Note: the PDK is modified. The flow below ran on ASAP7 with modified .lib files, in which the cells' delays, pin capacitances and power were randomly rescaled. The results are therefore not those of the original ASAP7. The other PDK files (.lef, .gds, wire RC) are unchanged.

File: src/rtl/pipeline_hazard_ctrl.sv
// Pipeline control for the 5-stage RV32I core: memory handshakes, advance, hazards, flushes, perf counters.
// Define PIPE_FWD_EN to build EX-stage forwarding; without it every RAW hazard against EX/MEM stalls.
module pipeline_hazard_ctrl #(
    parameter int unsigned REG_ADDR_W = 5,
    parameter int unsigned PERF_W     = 32
) (
    input  logic                  clk,
    input  logic                  rst,
    input  logic                  imem_resp,
    output logic                  imem_read,
    input  logic                  dmem_req,
    input  logic                  dmem_resp,
    output logic                  dmem_go,
    input  logic [REG_ADDR_W-1:0] id_rs1,
    input  logic [REG_ADDR_W-1:0] id_rs2,
    input  logic                  id_use_rs1,
    input  logic                  id_use_rs2,
    input  logic [REG_ADDR_W-1:0] ex_rs1,
    input  logic [REG_ADDR_W-1:0] ex_rs2,
    input  logic [REG_ADDR_W-1:0] ex_rd,
    input  logic [REG_ADDR_W-1:0] mem_rd,
    input  logic [REG_ADDR_W-1:0] wb_rd,
    input  logic                  ex_regwrite,
    input  logic                  mem_regwrite,
    input  logic                  wb_regwrite,
    input  logic                  ex_is_load,
    input  logic                  ex_redirect,
    input  logic                  ex_jalr,
    output logic                  advance,
    output logic                  pc_hold,
    output logic                  ifid_hold,
    output logic                  ifid_flush,
    output logic                  idex_flush,
    output logic [1:0]            pc_sel,
    output logic [1:0]            fwd_a_sel,
    output logic [1:0]            fwd_b_sel,
    output logic [PERF_W-1:0]     stall_cnt,
    output logic [PERF_W-1:0]     flush_cnt
);

    typedef enum logic {I_WAIT = 1'b0, I_DONE = 1'b1} i_state_e;
    typedef enum logic [1:0] {D_IDLE = 2'd0, D_WAIT = 2'd1, D_DONE = 2'd2} d_state_e;

    i_state_e          i_state_q, i_state_d;
    d_state_e          d_state_q, d_state_d;
    logic [PERF_W-1:0] stall_q, stall_d;
    logic [PERF_W-1:0] flush_q, flush_d;

    logic imem_ok, dmem_ok, adv;
    logic redirect, load_use, bubble;
    logic ex_wr_nz, mem_wr_nz, id_hits_ex;

`ifdef PIPE_FWD_EN
    function automatic logic [1:0] fwd_sel(
        input logic [REG_ADDR_W-1:0] rs,
        input logic                  mem_v,
        input logic [REG_ADDR_W-1:0] m_rd,
        input logic                  wb_v,
        input logic [REG_ADDR_W-1:0] w_rd
    );
        if (mem_v && (m_rd == rs)) return 2'd1;
        if (wb_v && (w_rd == rs)) return 2'd2;
        return 2'd0;
    endfunction
`else
    logic unused_fwd_inputs;
    assign unused_fwd_inputs = ^{ex_rs1, ex_rs2, wb_rd, wb_regwrite};
`endif

    // Hazard detection and the combinational advance decision
    always_comb begin
        ex_wr_nz   = ex_regwrite && (ex_rd != '0);
        mem_wr_nz  = mem_regwrite && (mem_rd != '0);
        id_hits_ex = (id_use_rs1 && (id_rs1 == ex_rd)) || (id_use_rs2 && (id_rs2 == ex_rd));
        load_use   = ex_is_load && ex_wr_nz && id_hits_ex;
        redirect   = ex_redirect || ex_jalr;
`ifdef PIPE_FWD_EN
        bubble     = load_use;
`else
        bubble     = load_use || (ex_wr_nz && id_hits_ex)
                   || (mem_wr_nz && ((id_use_rs1 && (id_rs1 == mem_rd))
                                  || (id_use_rs2 && (id_rs2 == mem_rd))));
`endif
        imem_ok    = (i_state_q == I_DONE) || imem_resp;
        dmem_ok    = !dmem_req || (d_state_q == D_DONE) || ((d_state_q == D_WAIT) && dmem_resp);
        adv        = !rst && imem_ok && dmem_ok;
    end

    always_ff @(posedge clk) begin
        if (rst) begin
            i_state_q <= I_WAIT;
            d_state_q <= D_IDLE;
            stall_q   <= '0;
            flush_q   <= '0;
        end else begin
            i_state_q <= i_state_d;
            d_state_q <= d_state_d;
            stall_q   <= stall_d;
            flush_q   <= flush_d;
        end
    end

    // Next state: responses latch until the pipeline advances; counters saturate
    always_comb begin
        i_state_d = i_state_q;
        d_state_d = d_state_q;
        stall_d   = stall_q;
        flush_d   = flush_q;

        if (adv) begin
            i_state_d = I_WAIT;
        end else if ((i_state_q == I_WAIT) && imem_resp) begin
            i_state_d = I_DONE;
        end

        if (adv) begin
            d_state_d = D_IDLE;
        end else begin
            case (d_state_q)
                D_IDLE:  if (dmem_req) d_state_d = D_WAIT;
                D_WAIT:  if (dmem_resp) d_state_d = D_DONE;
                D_DONE:  d_state_d = D_DONE;
                default: d_state_d = D_IDLE;
            endcase
        end

        if ((!adv || (bubble && !redirect)) && (stall_q != '1)) begin
            stall_d = stall_q + PERF_W'(1);
        end
        if (adv && redirect && (flush_q != '1)) begin
            flush_d = flush_q + PERF_W'(1);
        end
    end

    // Outputs are all forced low while reset is asserted
    always_comb begin
        imem_read  = 1'b0;
        dmem_go    = 1'b0;
        advance    = 1'b0;
        pc_hold    = 1'b0;
        ifid_hold  = 1'b0;
        ifid_flush = 1'b0;
        idex_flush = 1'b0;
        pc_sel     = 2'd0;
        fwd_a_sel  = 2'd0;
        fwd_b_sel  = 2'd0;
        stall_cnt  = '0;
        flush_cnt  = '0;
        if (!rst) begin
            imem_read  = (i_state_q == I_WAIT);
            dmem_go    = (d_state_q == D_WAIT);
            advance    = adv;
            ifid_flush = redirect;
            idex_flush = redirect || bubble;
            pc_hold    = bubble && !redirect;
            ifid_hold  = bubble && !redirect;
            if (redirect) pc_sel = ex_jalr ? 2'd2 : 2'd1;
`ifdef PIPE_FWD_EN
            fwd_a_sel  = fwd_sel(ex_rs1, mem_wr_nz, mem_rd, wb_regwrite && (wb_rd != '0), wb_rd);
            fwd_b_sel  = fwd_sel(ex_rs2, mem_wr_nz, mem_rd, wb_regwrite && (wb_rd != '0), wb_rd);
`endif
            stall_cnt  = stall_q;
            flush_cnt  = flush_q;
        end
    end

endmodule

File: config.mk
export PLATFORM = asap7
export DESIGN_NAME = pipeline_hazard_ctrl
export DESIGN_NICKNAME = d
export VERILOG_FILES = /design/src/rtl/pipeline_hazard_ctrl.sv
export SDC_FILE = /design/constraint.sdc
export NUM_CORES = 1
export LEC_CHECK = 0
export BC_NLDM_LIB_FILES = /design/modified/asap7sc7p5t_AO_RVT_FF_nldm_211120.lib /design/modified/asap7sc7p5t_INVBUF_RVT_FF_nldm_220122.lib /design/modified/asap7sc7p5t_OA_RVT_FF_nldm_211120.lib /design/modified/asap7sc7p5t_SIMPLE_RVT_FF_nldm_211120.lib /design/modified/asap7sc7p5t_SEQ_RVT_FF_nldm_220123.lib
export BUFFER_PORTS_ARGS = -buffer_cell BUFx4_ASAP7_75t_R
export CELL_PAD_IN_SITES_DETAIL_PLACEMENT = 2
export CELL_PAD_IN_SITES_GLOBAL_PLACEMENT = 2
export CORE_MARGIN = 1.5
export CORE_UTILIZATION = 36
export CORNER = BC
export DETAILED_ROUTE_END_ITERATION = 8
export GPL_TIMING_DRIVEN = 1
export PLACE_DENSITY = 0.92
export SLEW_MARGIN = 10
export SYNTH_ARGS = -nofsm -noshare
export SYNTH_HDL_FRONTEND = slang
export SYNTH_SLANG_ARGS = --single-unit
File: constraint.sdc
# times in ps, capacitances in fF
create_clock -name clk -period 622 [get_ports clk]
set_input_delay 31.1 -clock clk [delete_from_list [all_inputs] [get_ports clk]]
set_output_delay 31.1 -clock clk [all_outputs]
set_load 2 [all_outputs]
File: asap7_excerpts/config.mk
# From asap7/config.mk (excerpt)
# A value set with ?= is a default, which the design's own settings replace.
export DONT_USE_CELLS          = *x1p*_ASAP7* *xp*_ASAP7*
export DONT_USE_CELLS          += SDF* ICG*
export PLACE_DENSITY ?= 0.60
export MIN_ROUTING_LAYER       ?= M2
export MIN_CLK_ROUTING_LAYER   ?= M4
export MAX_ROUTING_LAYER       ?= M7
File: asap7_excerpts/tech.lef
# From asap7/lef/asap7_tech_1x_201209.lef (excerpt)
LAYER M1
  TYPE ROUTING ;
  DIRECTION VERTICAL ;
  PITCH 0.036 ;
  WIDTH 0.018 ;
END M1
LAYER M2
  TYPE ROUTING ;
  DIRECTION HORIZONTAL ;
  WIDTH 0.018 ;
  PITCH 0.045 0.036 ;
END M2
LAYER M3
  TYPE ROUTING ;
  DIRECTION VERTICAL ;
  PITCH 0.036 ;
  WIDTH 0.018 ;
END M3
LAYER M4
  TYPE ROUTING ;
  DIRECTION HORIZONTAL ;
  PITCH 0.048 ;
  WIDTH 0.024 ;
END M4
LAYER M5
  TYPE ROUTING ;
  DIRECTION VERTICAL ;
  PITCH 0.048 ;
  WIDTH 0.024 ;
END M5
LAYER M6
  TYPE ROUTING ;
  DIRECTION HORIZONTAL ;
  PITCH 0.064 ;
  WIDTH 0.032 ;
END M6
LAYER M7
  TYPE ROUTING ;
  DIRECTION VERTICAL ;
  PITCH 0.064 ;
  WIDTH 0.032 ;
  TYPE ROUTING ;
  DIRECTION VERTICAL ;
END M7
# From asap7/lef/asap7sc7p5t_28_R_1x_220121a.lef (excerpt)
SITE asap7sc7p5t
  CLASS CORE ;
  SIZE 0.054 BY 0.270 ;
END asap7sc7p5t
File: asap7_excerpts/setRC.tcl
# From asap7/setRC.tcl (excerpt)
# Resistance in kohm and capacitance in fF, per um of wire. Final timing uses extracted values instead.
set_layer_rc -layer M2 -resistance 4.62311E-02 -capacitance 1.84542E-01
set_layer_rc -layer M3 -resistance 3.63251E-02 -capacitance 1.53955E-01
set_layer_rc -layer M4 -resistance 2.03083E-02 -capacitance 1.89434E-01
set_layer_rc -layer M5 -resistance 1.93005E-02 -capacitance 1.71593E-01
set_layer_rc -layer M6 -resistance 1.18619E-02 -capacitance 1.76146E-01
set_layer_rc -layer M7 -resistance 1.25311E-02 -capacitance 1.47030E-01
set_wire_rc -signal -resistance 3.23151E-02 -capacitance 1.73323E-01
set_wire_rc -clock -resistance 5.13971E-02 -capacitance 1.44549E-01
File: asap7_excerpts/modified/cells.lib
/* Modified .lib (not the original ASAP7 values) */
/* Excerpt of the modified library that the flow read. It holds, for a selection of cell families,
   the type with the most total area after synthesis of the first run. It also covers part of the
   worst setup path after layout of the first run. Delay tables are given for some arcs of that
   path, cut to the rows and columns near its slews and loads. The other tables are samples, cut to
   their first index points. Units and nominal conditions, the same in each file, are given once.
   Other cells, attributes and tables are omitted. */
/* /design/modified/asap7sc7p5t_AO_RVT_FF_nldm_211120.lib (modified) */
library (asap7sc7p5t_AO_RVT_FF_nldm_211120) {
  delay_model : table_lookup;
  capacitive_load_unit (1,ff);
  leakage_power_unit : "1pW";
  time_unit : "1ps";
  voltage_unit : "1V";
  nom_voltage : 0.77;
  lu_table_template (delay_template_7x7_x1) {
    variable_1 : input_net_transition;
    variable_2 : total_output_net_capacitance;
  }
  cell (AO21x1_ASAP7_75t_R) {
    area : 0.08748;
    leakage_power () {
      value : 126.303;
    }
    pin (Y) {
      direction : output;
      function : "(A1 * A2) + (B)";
      timing () {
        related_pin : "A1";
        timing_sense : positive_unate;
        timing_type : combinational;
        cell_rise (delay_template_7x7_x1) {
          index_1 ("5, 10");
          index_2 ("0.72, 1.44");
          values ( \
            "11.5672, 13.7011", \
            "12.3908, 14.5282" \
          );
        }
      }
    }
    pin (A1) {
      direction : input;
      capacitance : 0.477406;
    }
    pin (A2) {
      direction : input;
      capacitance : 0.488313;
    }
    pin (B) {
      direction : input;
      capacitance : 0.488537;
    }
  }
}
/* /design/modified/asap7sc7p5t_INVBUF_RVT_FF_nldm_220122.lib (modified) */
library (asap7sc7p5t_INVBUF_RVT_FF_nldm_211120) {
  lu_table_template (delay_template_7x7_x1) {
    variable_1 : input_net_transition;
    variable_2 : total_output_net_capacitance;
  }
  cell (BUFx2_ASAP7_75t_R) {
    area : 0.0729;
    leakage_power () {
      value : 102.635;
    }
    pin (Y) {
      direction : output;
      function : "A";
      timing () {
        related_pin : "A";
        timing_sense : positive_unate;
        timing_type : combinational;
        cell_rise (delay_template_7x7_x1) {
          index_1 ("5, 10, 20");
          index_2 ("1.44, 2.88");
          values ( \
            "15.9129, 18.7808", \
            "17.825, 20.6856", \
            "21.2135, 24.0562" \
          );
        }
      }
    }
    pin (A) {
      direction : input;
      capacitance : 0.582812;
    }
  }
  cell (INVx1_ASAP7_75t_R) {
    area : 0.04374;
    leakage_power () {
      value : 31.3116;
    }
    pin (Y) {
      direction : output;
      function : "!A";
      timing () {
        related_pin : "A";
        timing_sense : negative_unate;
        timing_type : combinational;
        cell_rise (delay_template_7x7_x1) {
          index_1 ("5, 10");
          index_2 ("0.72, 1.44, 2.88");
          values ( \
            "4.63325, 6.39499, 9.84474", \
            "5.95176, 7.89517, 11.3294" \
          );
        }
      }
    }
    pin (A) {
      direction : input;
      capacitance : 0.683716;
    }
  }
}
/* /design/modified/asap7sc7p5t_OA_RVT_FF_nldm_211120.lib (modified) */
library (asap7sc7p5t_OA_RVT_FF_nldm_211120) {
  lu_table_template (delay_template_7x7_x1) {
    variable_1 : input_net_transition;
    variable_2 : total_output_net_capacitance;
  }
  power_lut_template (power_template_7x7_x1) {
    variable_1 : input_transition_time;
    variable_2 : total_output_net_capacitance;
  }
  cell (OAI21x1_ASAP7_75t_R) {
    area : 0.11664;
    leakage_power () {
      value : 134.615;
    }
    pin (Y) {
      direction : output;
      function : "(!A1 * !A2) + (!B)";
      timing () {
        related_pin : "A1";
        timing_sense : negative_unate;
        timing_type : combinational;
        cell_rise (delay_template_7x7_x1) {
          index_1 ("5, 10");
          index_2 ("0.72, 1.44, 2.88");
          values ( \
            "7.24289, 9.06304, 12.5846", \
            "8.67304, 10.4646, 13.997" \
          );
        }
      }
      internal_power () {
        related_pin : "B";
        when : "(!A1 * A2)";
        rise_power (power_template_7x7_x1) {
          index_1 ("5, 10, 20");
          index_2 ("0.72, 1.44");
          values ( \
            "0.313832, 0.3199", \
            "0.306561, 0.310223", \
            "0.306648, 0.309427" \
          );
        }
      }
    }
    pin (A1) {
      direction : input;
      capacitance : 1.17725;
    }
    pin (A2) {
      direction : input;
      capacitance : 1.02497;
    }
    pin (B) {
      direction : input;
      capacitance : 1.30995;
    }
  }
}
/* /design/modified/asap7sc7p5t_SIMPLE_RVT_FF_nldm_211120.lib (modified) */
library (asap7sc7p5t_SIMPLE_RVT_FF_nldm_250407) {
  lu_table_template (delay_template_7x7) {
    variable_1 : input_net_transition;
    variable_2 : total_output_net_capacitance;
  }
  power_lut_template (power_template_7x7) {
    variable_1 : input_transition_time;
    variable_2 : total_output_net_capacitance;
  }
  cell (AND2x2_ASAP7_75t_R) {
    area : 0.08748;
    pin (Y) {
      direction : output;
      function : "(A * B)";
      timing () {
        related_pin : "B";
        timing_sense : positive_unate;
        timing_type : combinational;
        cell_rise (delay_template_7x7) {
          index_1 ("5, 10");
          index_2 ("1.44, 2.88");
          values ( \
            "15.7168, 18.4291", \
            "17.288, 19.9885" \
          );
        }
      }
    }
    pin (A) {
      direction : input;
      capacitance : 0.548561;
    }
    pin (B) {
      direction : input;
      capacitance : 0.559701;
    }
  }
  cell (AND3x1_ASAP7_75t_R) {
    area : 0.08748;
    cell_leakage_power : 96.7234;
    leakage_power () {
      value : 96.7234;
    }
    pin (Y) {
      direction : output;
      function : "(A * B * C)";
    }
    pin (A) {
      direction : input;
      capacitance : 0.633722;
    }
    pin (B) {
      direction : input;
      capacitance : 0.594074;
    }
    pin (C) {
      direction : input;
      capacitance : 0.626054;
    }
  }
  cell (NAND2x1_ASAP7_75t_R) {
    area : 0.08748;
    cell_leakage_power : 72.2926;
    leakage_power () {
      value : 72.2926;
    }
    pin (Y) {
      direction : output;
      function : "(!A) + (!B)";
      timing () {
        related_pin : "A";
        timing_sense : negative_unate;
        timing_type : combinational;
        cell_rise (delay_template_7x7) {
          index_1 ("5, 10");
          index_2 ("0.72, 1.44, 2.88");
          values ( \
            "6.20395, 7.80576, 10.9194", \
            "7.51518, 9.12656, 12.2614" \
          );
        }
      }
    }
    pin (A) {
      direction : input;
      capacitance : 0.755286;
    }
    pin (B) {
      direction : input;
      capacitance : 0.756385;
    }
  }
  cell (NOR2x1_ASAP7_75t_R) {
    area : 0.08748;
    cell_leakage_power : 61.011;
    leakage_power () {
      value : 61.011;
    }
    pin (Y) {
      direction : output;
      function : "(!A * !B)";
      timing () {
        related_pin : "A";
        timing_sense : negative_unate;
        timing_type : combinational;
        cell_rise (delay_template_7x7) {
          index_1 ("5, 10, 20");
          index_2 ("0.72, 1.44");
          values ( \
            "7.48223, 9.5654", \
            "8.8262, 10.9759", \
            "10.5577, 13.1207" \
          );
        }
      }
      internal_power () {
        related_pin : "B";
        rise_power (power_template_7x7) {
          index_1 ("5, 10, 20");
          index_2 ("0.72, 1.44");
          values ( \
            "0.49536, 0.506808", \
            "0.482633, 0.492126", \
            "0.480383, 0.4852" \
          );
        }
      }
    }
    pin (A) {
      direction : input;
      capacitance : 0.81708;
    }
    pin (B) {
      direction : input;
      capacitance : 0.828143;
    }
  }
  cell (OR3x1_ASAP7_75t_R) {
    area : 0.08748;
    pin (Y) {
      direction : output;
      function : "(A) + (B) + (C)";
      timing () {
        related_pin : "C";
        timing_sense : positive_unate;
        timing_type : combinational;
        cell_fall (delay_template_7x7) {
          index_1 ("40, 80");
          index_2 ("2.88, 5.76, 11.52");
          values ( \
            "45.9477, 56.7439, 76.5304", \
            "52.0237, 63.0533, 83.0184" \
          );
        }
      }
    }
    pin (A) {
      direction : input;
      capacitance : 0.607936;
    }
    pin (B) {
      direction : input;
      capacitance : 0.570264;
    }
    pin (C) {
      direction : input;
      capacitance : 0.601029;
    }
  }
  cell (OR4x1_ASAP7_75t_R) {
    area : 0.10206;
    cell_leakage_power : 62.144;
    leakage_power () {
      value : 62.144;
    }
    pin (Y) {
      direction : output;
      function : "(A) + (B) + (C) + (D)";
    }
    pin (A) {
      direction : input;
      capacitance : 0.610945;
    }
    pin (B) {
      direction : input;
      capacitance : 0.57069;
    }
    pin (C) {
      direction : input;
      capacitance : 0.569471;
    }
    pin (D) {
      direction : input;
      capacitance : 0.586312;
    }
  }
  cell (OR4x2_ASAP7_75t_R) {
    area : 0.11664;
    pin (Y) {
      direction : output;
      function : "(A) + (B) + (C) + (D)";
      timing () {
        related_pin : "D";
        timing_sense : positive_unate;
        timing_type : combinational;
        cell_fall (delay_template_7x7) {
          index_1 ("40, 80, 160");
          index_2 ("1.44, 2.88");
          values ( \
            "52.578, 57.2936", \
            "58.1011, 62.9683", \
            "67.5533, 72.609" \
          );
        }
      }
    }
    pin (A) {
      direction : input;
      capacitance : 0.610966;
    }
    pin (B) {
      direction : input;
      capacitance : 0.570992;
    }
    pin (C) {
      direction : input;
      capacitance : 0.568865;
    }
    pin (D) {
      direction : input;
      capacitance : 0.585635;
    }
  }
  cell (OR5x1_ASAP7_75t_R) {
    area : 0.11664;
    pin (Y) {
      direction : output;
      function : "(A) + (B) + (C) + (D) + (E)";
      timing () {
        related_pin : "A";
        timing_sense : positive_unate;
        timing_type : combinational;
        cell_fall (delay_template_7x7) {
          index_1 ("20, 40, 80");
          index_2 ("1.44, 2.88, 5.76");
          values ( \
            "45.3758, 52.777, 65.0184", \
            "52.6512, 60.0811, 72.3156", \
            "63.32, 70.8011, 83.2513" \
          );
        }
      }
      timing () {
        related_pin : "E";
        timing_sense : positive_unate;
        timing_type : combinational;
        cell_fall (delay_template_7x7) {
          index_1 ("20, 40");
          index_2 ("1.44, 2.88, 5.76, 11.52");
          values ( \
            "53.2339, 60.6576, 72.8713, 94.087", \
            "56.6791, 64.1104, 76.3697, 97.5967" \
          );
        }
      }
    }
    pin (A) {
      direction : input;
      capacitance : 0.527626;
    }
    pin (B) {
      direction : input;
      capacitance : 0.485905;
    }
    pin (C) {
      direction : input;
      capacitance : 0.484041;
    }
    pin (D) {
      direction : input;
      capacitance : 0.484418;
    }
    pin (E) {
      direction : input;
      capacitance : 0.522334;
    }
  }
  cell (TIELOx1_ASAP7_75t_R) {
    area : 0.04374;
    cell_leakage_power : 1.72956;
    leakage_power () {
      value : 1.72956;
    }
    pin (L) {
      direction : output;
      function : "0";
    }
  }
  cell (XNOR2x2_ASAP7_75t_R) {
    area : 0.16038;
    cell_leakage_power : 135.841;
    leakage_power () {
      value : 135.841;
    }
    pin (Y) {
      direction : output;
      function : "(A * B) + (!A * !B)";
    }
    pin (A) {
      direction : input;
      capacitance : 0.735923;
    }
    pin (B) {
      direction : input;
      capacitance : 0.689751;
    }
  }
  cell (XOR2x2_ASAP7_75t_R) {
    area : 0.16038;
    pin (Y) {
      direction : output;
      function : "(A * !B) + (!A * B)";
      timing () {
        related_pin : "B";
        timing_sense : non_unate;
        timing_type : combinational;
        cell_rise (delay_template_7x7) {
          index_1 ("5, 10, 20, 40");
          index_2 ("1.44, 2.88, 5.76");
          values ( \
            "32.7837, 36.3968, 42.5798", \
            "35.0411, 38.6646, 44.8319", \
            "39.1262, 42.7465, 48.917", \
            "45.2379, 48.8421, 55.0046" \
          );
        }
      }
    }
    pin (A) {
      direction : input;
      capacitance : 0.677162;
    }
    pin (B) {
      direction : input;
      capacitance : 0.735583;
    }
  }
}
/* /design/modified/asap7sc7p5t_SEQ_RVT_FF_nldm_220123.lib (modified) */
library (asap7sc7p5t_SEQ_RVT_FF_nldm_220123) {
  lu_table_template (delay_template_7x7) {
    variable_1 : input_net_transition;
    variable_2 : total_output_net_capacitance;
  }
  power_lut_template (passive_power_template_7x1) {
    variable_1 : input_transition_time;
  }
  cell (DFFHQNx1_ASAP7_75t_R) {
    area : 0.2916;
    leakage_power () {
      value : 185.359;
    }
    pin (QN) {
      direction : output;
      function : "IQN";
      timing () {
        related_pin : "CLK";
        timing_sense : non_unate;
        timing_type : rising_edge;
        cell_fall (delay_template_7x7) {
          index_1 ("5, 10, 20, 40");
          index_2 ("1.44, 2.88, 5.76");
          values ( \
            "34.3574, 39.9029, 48.4085", \
            "35.8244, 41.3712, 49.8758", \
            "38.4318, 43.9727, 52.4801", \
            "42.1961, 47.7358, 56.243" \
          );
        }
      }
    }
    pin (CLK) {
      direction : input;
      capacitance : 0.459369;
      internal_power () {
        when : "(!D * !QN)";
        fall_power (passive_power_template_7x1) {
          index_1 ("5, 10, 20");
          values ( \
            "0.795632, 0.78921, 0.783494" \
          );
        }
      }
    }
    pin (D) {
      direction : input;
      capacitance : 0.546788;
    }
    ff (IQN,IQNN) {
      clocked_on : "CLK";
      next_state : "!D";
    }
  }
}
Results with the modified .lib:
==> The excerpt's cells in the synthesized netlist of the first run <==
{ "synth_cells_by_type": {"columns": ["lib_cell", "count", "area_um2"], "rows": [
  ["DFFHQNx1", 67, 19.537],
  ["NOR2x1", 71, 6.211],
  ["OAI21x1", 28, 3.266],
  ["XNOR2x2", 17, 2.726],
  ["OR4x1", 24, 2.449],
  ["AND3x1", 26, 2.274],
  ["BUFx2", 31, 2.260],
  ["OR3x1", 24, 2.100],
  ["OR5x1", 16, 1.866],
  ["AND2x2", 19, 1.662],
  ["XOR2x2", 10, 1.604],
  ["NAND2x1", 16, 1.400],
  ["AO21x1", 13, 1.137],
  ["INVx1", 26, 1.137],
  ["OR4x2", 2, 0.233],
  ["TIELOx1", 1, 0.044],
  ["other types (18)", 82, 9.885],
  ["all cells", 473, 59.793]
]} }

==> Slew, load and delay along the final worst setup path of the first run <==
Extracted parasitics: loads include the wires, and delays are computed at the effective capacitance, not at the whole load.
{ "layout_path_start": {"path_kind": "flip-flop to flip-flop", "launch_clk_at_ps": 57.9} }
{ "layout_arcs": {"columns": ["lib_cell", "arc", "edge_in_out", "input_wire_delay_ps", "input_transition_ps", "output_load_fF", "arc_delay_ps", "t_out_ps"], "rows": [
  ["DFFHQNx1", "CLK->QN", "rise->fall", 0.0, 19.9, 5.03, 50.0, 107.9],
  ["OR5x1", "A->Y", "fall->fall", 0.6, 35.3, 2.83, 57.9, 166.3],
  ["OR5x1", "E->Y", "fall->fall", 0.4, 33.3, 4.67, 70.2, 236.9],
  ["OR3x1", "C->Y", "fall->fall", 0.5, 48.0, 3.20, 48.2, 285.6],
  ["OR5x1", "E->Y", "fall->fall", 0.4, 31.4, 6.62, 77.5, 363.5],
  ["OR4x2", "D->Y", "fall->fall", 0.9, 61.6, 1.44, 55.5, 419.9],
  ["XOR2x2", "B->Y", "fall->rise", 0.1, 17.7, 0.70, 36.3, 456.4],
  ["AND2x2", "B->Y", "rise->rise", 0.1, 9.5, 0.68, 15.7, 472.1]
]} }
{ "layout_capture": {"arrival_time_ps": 472.2, "required_time_ps": 671.8, "setup_slack_ps": 199.6} }

Results with the modified .lib:
==> results.md, run 1 <==
- Syn avg cell area: roughly 0.13 um^2
- CTS tree: done
- Die H: 15.9 um
- Clock Tree Root: BUFx4
- Post-layout util: between 40 and 50%
- Via-to-Cell Ratio: 6.88
- Row count: 47
- Cell leakage power: 56.2 nW
- Asr flop ratio synth: 0%
- Final Max Slew Viols: 0
- Final net count: 609
- Clock sink count: between 60 and 70
- Run status: finished, final reports clean
- Type of the worst setup path: reg2reg
- Arrival time worst endpoint: 472 ps
- Routed wl M3: 709 um
- Area Growth Syn to Fin: 22.4%
- Fin crit period: 422 ps
- Hold Crit Depth: 4
- Hold Crit Start: imem_resp
- R2r worst-path depth: 7
- Maximum clock path buffer count: 2
- First-pass GRT wire length: 2.29 mm
- R2R Path End: flush_q[30]
- Placed cell area: just over 70 um^2
- Clk slew on worst S/H paths: about 20 ps
- Setup WS post-layout: 200 ps
- Detail Route Antenna Nets: 0
- Crit-path max FO: 9
- Maximum capacitance violations: 0
- VDD IR max: 0.965 mV
- Vias in the first global route: ~4,600
- # setup viols final: 0
- Worst Hold Path EP: i_state_q
- Cell Area, Synth: 59.8 um^2
- Hold Vio Cnt, Final: 0
- Routed wl M4: 130 um
- Cell Pwr Density: 4600 nW/um^2
- # IOs: 125
- YS warnings: 1
- Core area: 163 um^2
- Share of the synthesized area in the top cell type: 32.7%
- Post-route DRC: 0
- Final instance area: 73.2 um^2
- Synth area leader: DFFHQNx1
- Hold Crit Class: in2reg
- Postcts setup bufs: 0
- Initial Utilization: 36.7%
- M2 WL: 554 um
- Seq/Total Area, Yosys: 32.7%
- Worst hold margin: 6.95 ps
- Remaining Overflow, GRT: 0
- Max Freq: 2370 MHz
- Most instantiated cells after synthesis: NOR2x1, DFFHQNx1, BUFx2
- HPWL after DPL: 1.12 mm
- Worst skew pair latency: 58 ps
- Share of cells above drive strength 1: 38.9%
- Initial DRC Count: a little under 60
- Gr usage total: ~7.0%
- Synth Instances: 473
- Area contributors post-synth: DFFHQNx1, NOR2x1, OAI21x1
- Place WS: 203 ps
- Reg-to-reg startpoint: flush_q[0]
- Pin count of the biggest net entering global routing: 47
- Flops & latches, synth: between 60 and 70
- Port bufs: 103
- Slew headroom: 28.4%
- DIE AREA: 252 um^2
- Crit path launch type: flop
- Total Wirelength: 1.44 mm
- ANT cells: 0
- Yosys cell types: 34
- PostCTS Resize Cnt: 0
- Layout Skew: 3.70 ps
- Via count: 4,544
- DR pass1 iterations: 2
- CP endpoint kind: flop
- Worst slew pin tran: 229 ps
- Ys flop type: DFFHQNx1
- Post-CTS Hold Buffers: 0
- Fin crit share: 67.9%
- Placer Congestion: around 0.54
- WL per Instance: 2.19 um
- Critical path required time: 672 ps
- Chip width: 15.9 um
- Most frequent cell after synthesis: NOR2x1
- Cts bufs inserted: 9
- Worst R2R Setup Slack: 200 ps
- RSZ-0062 raised after global routing: no
- H-tree lvl count: 3
- Setup TNS: 0 ps
==> placed cells by master, fill, tap and decap left out, types with 2 or more instances in the layout <==
cell      Yosys  routed
AND2x2       19      19
AND3x1       26      26
AND4x1        8       8
AO21x1       13      13
AOI211x1      3       3
AOI21x1       7       7
BUFx12        0       2
BUFx3         1       3
BUFx4         0     112
BUFx8         0       3
DFFHQNx1     67      67
INVx1        26      26
NAND2x1      16      16
NOR2x1       71      71
NOR3x1        9       9
OA211x2      16      16
OA21x2       12      12
OAI21x1      28      28
OR2x2        14      14
OR3x1        24      24
OR3x4         3       3
OR4x1        24      24
OR4x2         2       2
OR5x1        16      16
TIELOx1       1       4
XNOR2x2      17      17
XOR2x2       10      10
==> state kept, by name, indices dropped and copies added (netlist names) <==
signal,flops
d_state_q,2
flush_q,32
i_state_q,1
stall_q,32
==> metrics by stage <==
stage / instances / total power, mW
2_1_floorplan: 476 / 0.214
3_3_place_gp: 644 / 0.225
3_5_place_dp: 644 / 0.226
4_1_cts: 660 / 0.339
5_1_grt: 660 / 0.346
6_report: 660 / 0.337
==> critical path, stage by stage, from the launching register on <==
cell	delay [ps]
DFFHQNx1	50
OR5x1	58
OR5x1	70
OR3x1	48
OR5x1	78
OR4x2	56
XOR2x2	36
AND2x2	16
==> power by group <==
part           internal (mW)  leakage [nW]  switching, mW
clock                 0.0623          2.00         0.0564
sequential             0.178          13.6        0.00208
combinational         0.0179          40.6         0.0204
==> logic make-up (layout without fill, tap and decap cells) <==
kind of cell	Yosys count	after routing	synth area share, %
AOI/OAI and AO/OA	84	84	16.4
DFF	67	67	32.7
buffers and inverters	58	148	5.83
and+or+nand+nor	236	236	37.7
other	1	4	0.0732
xor gates and xnor gates	27	27	7.24
==> layout make-up <==
cell class | instances | area, um^2
Sequential cell | 67 | 19.5
Fill cell | 1032 | 89.9
Multi-Input combinational cell | 347 | 36.7
Tie cell | 4 | 0.175
Inverter | 26 | 1.14
Clock buffer | 14 | 1.91
Timing Repair Buffer | 106 | 10.8
Clock inverter | 2 | 0.160
Tap cell | 94 | 2.74
==> how the worst max path moves through the flow <==
| stage | start | to | slack, ps | depth (start not counted) |
|---|---|---|---|---|
| after CTS | flush_q[0] | flush_q[30] | 201 | 7 |
| after floorplan | flush_q[3] | flush_q[30] | 231 | 8 |
| after global routing | flush_q[0] | flush_q[30] | 191 | 7 |
| after detailed placement | flush_q[0] | flush_q[30] | 203 | 7 |
| final | flush_q[0] | flush_q[30] | 200 | 7 |
| after global placement | flush_q[0] | flush_q[30] | 207 | 7 |
==> layer usage <==
layer | up-vias | part of all wire, % | track usage (%)
M1 | 1829 | - | -
M2 | 2477 | 38 | 14.1
M3 | 175 | 49 | 14.7
M4 | 63 | 9.0 | 3.33
M5 | 0 | 3.5 | 1.99
M6 | 0 | 0 | 0
M7 | - | 0 | 0
Power figures use the tool's default switching activity.
==> run 2: changes to the inputs <==
--- a/config.mk
+++ b/config.mk
@@ -10,11 +10,11 @@
 export CELL_PAD_IN_SITES_DETAIL_PLACEMENT = 2
 export CELL_PAD_IN_SITES_GLOBAL_PLACEMENT = 2
 export CORE_MARGIN = 1.5
-export CORE_UTILIZATION = 36
+export CORE_UTILIZATION = 30
 export CORNER = BC
 export DETAILED_ROUTE_END_ITERATION = 8
 export GPL_TIMING_DRIVEN = 1
-export PLACE_DENSITY = 0.92
+export PLACE_DENSITY = 0.82
 export SLEW_MARGIN = 10
 export SYNTH_ARGS = -nofsm -noshare
 export SYNTH_HDL_FRONTEND = slang
==> constraint.sdc (replaced) <==
# times in ps, capacitances in fF
create_clock -name clk -period 360 [get_ports clk]
set_input_delay 18 -clock clk [delete_from_list [all_inputs] [get_ports clk]]
set_output_delay 18 -clock clk [all_outputs]
set_load 2 [all_outputs]
Results with the modified .lib:
==> results.md, run 2 (synthesis gave the netlist of run 1 again) <==
- Placed cell area: 73.3 um^2 (+3.1%)
- ANT cells: 0 (unchanged)
- Pwr Total: 0.588 mW (+74%)
- Run status: finished, final reports clean
- Area Growth Syn to Fin: 26.7%
- Hold Crit Class: in2reg
- Pin count of the biggest net entering global routing: 80 (+70%)
- Via-to-Cell Ratio: 6.76 (-1.9%)
- Arrival time worst endpoint: 408 ps (-64 ps)
- Gr usage total: 6.28% (-0.74 points)
- Most frequent cells in the layout: BUFx4, NOR2x1, DFFHQNx1
- # setup viols final: 0 (unchanged)
- Post-layout util: 39.0% (-5.8 points)
- Row count: 51 (+8.5%)
- Cell leakage power: 60.1 nW (+6.9%)
- Crit-path max FO: 7 (-2)
- CP max stage delay: 65 ps (-12 ps)
- WL per Instance: 2.21 um (+0.82%)
- Fillers: 1,152 (+12%)
- VDD IR max: 1.76 mV (+83%)
- Fin crit share: 99.0% (+31 points)
- Routed wl M4: 140 um (+7.7%)
- Final Max Slew Viols: 0 (unchanged)
- Crit path launch type: flop
- HPWL after DPL: 1.18 mm (+5.5%)
- Share of cells above drive strength 1: 41.8% (+3.0 points)
- Maximum clock path buffer count: 2 (unchanged)
- Cell Pwr Density: 7760 nW/um^2 (+69%)
- Slowest CP cell: OR5x2
- Critical path required time: 412 ps (-260 ps)
- Maximum capacitance violations: 0 (unchanged)
- Remaining Overflow, GRT: 0 (unchanged)
- DR pass1 iterations: 3 (+1)
- Clock sink count: 67 (unchanged)
- Worst path cell trace: OR5x1, OR5x1, OR3x1, OR5x2, OR4x2, XOR2x2, AND2x2
- CTS tree: done
- Vias in the first global route: 4,766 (+3.6%)
- Post-route DRC: 0 (unchanged)
- Placer Congestion: 0.550 (+1.6%)
- Worst skew pair latency: 59 ps (about the same)
- Leading cell type in the layout, fill and taps excluded: BUFx4
- Max Freq: 2800 MHz (+18%)
- Fin crit period: 357 ps (-65.9 ps)
- Initial Utilization: 30.8% (-5.9 points)
- Clock Tree Root: BUFx4
- Initial DRC Count: 115 (+98%)
- Regs by FF count: flush_q x32, stall_q x32, d_state_q x2
- Via count: 4,695 (+3.3%)
- Cts bufs inserted: 9 (unchanged)
- Clk slew on worst S/H paths: 20 ps (about the same)
- Final net count: 636 (+4.4%)
- Layout Skew: 3.31 ps (-0.387 ps)
- Setup TNS: 0 ps (unchanged)
- Routed wl M3: 734 um (+3.5%)
- Die H: 17.1 um (+7.7%)
- CP most frequent cell: OR5x1
- H-tree lvl count: 3 (unchanged)
- Detail Route Antenna Nets: 0 (unchanged)
- CP endpoint kind: flop
- Hold Vio Cnt, Final: 0 (unchanged)
- Chip width: 17.1 um (+7.7%)
- Slew headroom: 53.5% (+25 points)
- M2 WL: 620 um (+12%)
- DIE AREA: 293 um^2 (+16%)
- Port bufs: 103 (unchanged)
- Worst slew pin tran: 149 ps (-80.1 ps)
- Final instance area: 75.8 um^2 (+3.5%)
- Type of the worst setup path: reg2reg
- RSZ-0062 raised after global routing: yes
- First-pass GRT wire length: 2.45 mm (+6.9%)
- # IOs: 125 (unchanged)
- Total Wirelength: 1.53 mm (+6.2%)
- Core area: 194 um^2 (+19%)
-- run 2: changes by cell type in the layout (fill, tap and decap cells not counted) --
cell    change
BUFx6f      +2
BUFx2       +7
OR5x1       -1
BUFx12      +1
BUFx3      +19
BUFx8       -2
OR5x2       +1
-- run 2: report_power, final --
part | switching [mW] | internal (mW) | total [mW]
Clock | 0.101 | 0.106 | 0.206
Combinational | 0.0386 | 0.0340 | 0.0727
Sequential | 0.00158 | 0.307 | 0.309
-- run 2: path summary, 6_finish.rpt --
kind | cells past startpoint | startpoint | end | slack (ps)
max | 7 | flush_q[4] | flush_q[30] | 3
min | 4 | imem_resp | d_state_q[1] | 7
max reg2reg | 7 | flush_q[4] | flush_q[30] | 3
min reg2reg | 1 | stall_q[22] | stall_q[22] | 36
-- run 2: layout make-up --
cell class,instances,area [um^2],share of cell area [%]
tap,102,2.97,3.93
timing repair buffer,133,13.2,17.4
inverter,26,1.14,1.50
tie,4,0.175,0.231
clock inverter,2,0.160,0.212
multi-input combinational,347,36.7,48.5
sequential,67,19.5,25.8
clock buffer,14,1.87,2.46
-- run 2: critical path: cells and delay by family (launching register included) --
family / cells / cell delay [ps]
flip-flops: 1 / 39
AND/OR/NAND/NOR: 6 / 272
XOR/XNOR: 1 / 37
-- run 2: per-layer routing --
layer	vias up	share of wire [%]	GRT usage, %
M7	-	0	0
M6	0	0	0
M5	0	2.5	1.62
M4	52	9.1	3.23
M3	214	48	12.4
M2	2546	40	13.4
M1	1883	-	-
-- run 2: timing repair --
item                                    in CTS  in global routing
resized for setup                            0                  1
setup buffers                                0                  0
hold buffers                                 6                  0
endpoints found under the setup margin       2                  4
hold endpoints to repair                     2                  0
pin swaps                                    1                  0
-- run 2: metrics by stage --
step                      setup slack (ps)  hold slack, ps  instances
after floorplan                      -24.3            31.2        476
after CTS                            0.689            5.22        695
after global placement             -0.0180            36.5        673
after detailed placement             -5.24            36.6        673
after global routing                 -4.67            4.56        695
final                                 3.43            7.00        695
==> run 3: changes to the inputs <==
--- a/config.mk
+++ b/config.mk
@@ -7,14 +7,14 @@
 export LEC_CHECK = 0
 export BC_NLDM_LIB_FILES = /design/modified/asap7sc7p5t_AO_RVT_FF_nldm_211120.lib /design/modified/asap7sc7p5t_INVBUF_RVT_FF_nldm_220122.lib /design/modified/asap7sc7p5t_OA_RVT_FF_nldm_211120.lib /design/modified/asap7sc7p5t_SIMPLE_RVT_FF_nldm_211120.lib /design/modified/asap7sc7p5t_SEQ_RVT_FF_nldm_220123.lib
 export BUFFER_PORTS_ARGS = -buffer_cell BUFx4_ASAP7_75t_R
-export CELL_PAD_IN_SITES_DETAIL_PLACEMENT = 2
-export CELL_PAD_IN_SITES_GLOBAL_PLACEMENT = 2
+export CELL_PAD_IN_SITES_DETAIL_PLACEMENT = 1
+export CELL_PAD_IN_SITES_GLOBAL_PLACEMENT = 1
 export CORE_MARGIN = 1.5
-export CORE_UTILIZATION = 30
+export CORE_UTILIZATION = 38
 export CORNER = BC
 export DETAILED_ROUTE_END_ITERATION = 8
 export GPL_TIMING_DRIVEN = 1
-export PLACE_DENSITY = 0.82
+export PLACE_DENSITY = 0.84
 export SLEW_MARGIN = 10
 export SYNTH_ARGS = -nofsm -noshare
 export SYNTH_HDL_FRONTEND = slang
Results with the modified .lib:
==> results.md, run 3 (synthesis gave the netlist of run 1 again) <==
- Via-to-Cell Ratio: 6.76 (about the same)
- Initial Utilization: 38.4% (+7.6 points)
- DIE AREA: 242 um^2 (-18%)
- Arrival time worst endpoint: 408 ps (about the same)
- Worst slew pin tran: 136 ps (-13.4 ps)
- ANT cells: 0 (unchanged)
- Max Freq: 2810 MHz (+0.21%)
- Crit path launch type: flop
- Post-layout util: 48.7% (+9.6 points)
- Vias in the first global route: 4,738 (-0.59%)
- WL per Instance: 2.06 um (-6.8%)
- Leading cell type in the layout, fill and taps excluded: BUFx4
- HPWL after DPL: 1.09 mm (-7.9%)
- Final Max Slew Viols: 0 (unchanged)
- Chip width: 15.5 um (-9.2%)
- Cts bufs inserted: 9 (unchanged)
- Clock Tree Root: BUFx4
- Placed cell area: 73.1 um^2 (-0.24%)
- Detail Route Antenna Nets: 0 (unchanged)
- Via count: 4,652 (-0.92%)
- Fillers: 1,046 (-9.2%)
- Layout Skew: 3.57 ps (+0.255 ps)
- Placer Congestion: 0.529 (-3.8%)
- Clk slew on worst S/H paths: 22 ps (about the same)
- DP Cell Count: 663 (-1.5%)
- Maximum capacitance violations: 0 (unchanged)
- Regs by FF count: flush_q x32, stall_q x32, d_state_q x2
- Die H: 15.5 um (-9.2%)
- Type of the worst setup path: reg2reg
- Area Growth Syn to Fin: 26.6% (about the same)
- Slowest CP cell: OR5x1
- # setup viols final: 0 (unchanged)
- Run status: finished, final reports clean
- Crit-path max FO: 3 (-4)
- Worst path cell trace: OR5x1, OR5x1, OR3x1, BUFx3, OR5x1, OR4x1, XOR2x2, AND2x2
- Place WS: -12.0 ps (-6.75 ps)
- Initial DRC Count: 98 (-15%)
- Total Wirelength: 1.41 mm (-7.8%)
- Cell leakage power: 61.1 nW (+1.7%)
- PostCTS Resize Cnt: 0 (unchanged)
- Final instance area: 75.7 um^2 (about the same)
- Pin count of the biggest net entering global routing: 80 (unchanged)
- Most frequent cells in the layout: BUFx4, NOR2x1, DFFHQNx1
- Fin crit share: 98.8% (-0.21 points)
- Largest delay share family, worst path: simple AND/OR/NAND/NOR gates
- CP most frequent cell: OR5x1
- Share of cells above drive strength 1: 41.9% (+0.13 points)
- Setup WS post-layout: 4.19 ps (+0.758 ps)
- Worst skew pair latency: 60 ps (about the same)
- Port bufs: 103 (unchanged)
- Hold Crit Class: in2reg
- H-tree lvl count: 3 (unchanged)
- CTS tree: done
- Gr usage total: 7.15% (+0.87 points)
- Clock sink count: 67 (unchanged)
- Slew headroom: 57.7% (+4.2 points)
- Critical path required time: 412 ps (about the same)
- DR pass1 iterations: 2 (-1)
- Fin crit period: 356 ps (-0.758 ps)
- Buf/Inv on CP: 1 (+1)
- Finished Layout Cells: 688 (-1.0%)
- Cell Pwr Density: 7620 nW/um^2 (-1.7%)
- # IOs: 125 (unchanged)
- Maximum clock path buffer count: 2 (unchanged)
- Hold Vio Cnt, Final: 0 (unchanged)
- First-pass GRT wire length: 2.29 mm (-6.5%)
- Pwr Total: 0.577 mW (-1.8%)
- Post-route DRC: 0 (unchanged)
- CP endpoint kind: flop
- Remaining Overflow, GRT: 0 (unchanged)
- Core area: 156 um^2 (-20%)
- Row count: 46 (-9.8%)
- CP max stage delay: 56 ps (-9 ps)
- VDD IR max: 2.05 mV (+16%)
- Final net count: 639 (+0.47%)
- RSZ-0062 raised after global routing: yes
==> run 3: cell count changes in the layout (fill, tap and decap cells not counted), sizes merged <==
cell / previous run / this run
INV: 28 / 32
BUF: 147 / 146
==> run 3: worst min-delay path, cell delays in order <==
cell	delay [ps]
BUFx4	18
INVx1	4
AO21x1	15
OA211x2	24
==> run 3: per-stage QoR <==
step | hold WS, ps | setup TNS (ps)
2_1_floorplan | 31.2 | -64.7
3_3_place_gp | 35.5 | -13.8
3_5_place_dp | 36.3 | -24.6
4_1_cts | 2.94 | -6.38
5_1_grt | 3.46 | -12.8
6_report | 6.60 | 0
==> run 3: routing by layer <==
layer / up-vias / part of all wire, % / wire length [um] / global-route usage, %
M7: - / 0 / 0 / 0
M6: 0 / 0 / 0 / 0
M5: 0 / 2.8 / 40 / 2.18
M4: 58 / 9.3 / 132 / 3.20
M3: 234 / 51 / 717 / 15.0
M2: 2471 / 37 / 523 / 14.3
M1: 1889 / - / - / -
==> run 3: power breakdown <==
group	switching [mW]	internal [mW]
clock network	0.110	0.0870
logic	0.0377	0.0335
registers	0.00155	0.307
==> run 3: what timing repair did <==
action / 4_1_cts / 5_1_grt
setup endpoints to repair: 3 / 6
pin swaps: 8 / 4
hold endpoints to repair: 3 / 0
setup buffers: 2 / 2
hold buffers: 5 / 0
==> run 3: worst paths after layout <==
kind	start	end	slack [ps]	depth (start not counted)
hold reg to reg	stall_q[22]	stall_q[22]	36	1
hold / removal	imem_resp	d_state_q[1]	7	4
setup reg to reg	flush_q[3]	flush_q[18]	4	8
setup / recovery	flush_q[3]	flush_q[18]	4	8
==> run 3: final cells by class <==
cell class              count  area, um^2  area share [%]
clock buffers              10        1.36            1.79
repair buffers            136        13.6            17.9
multi-input cells         347        36.7            48.5
flip-flops and latches     67        19.5            25.8
clock inverters             6       0.525           0.693
tie cells                   4       0.175           0.231
inverters                  26        1.14            1.50
well taps                  92        2.68            3.54
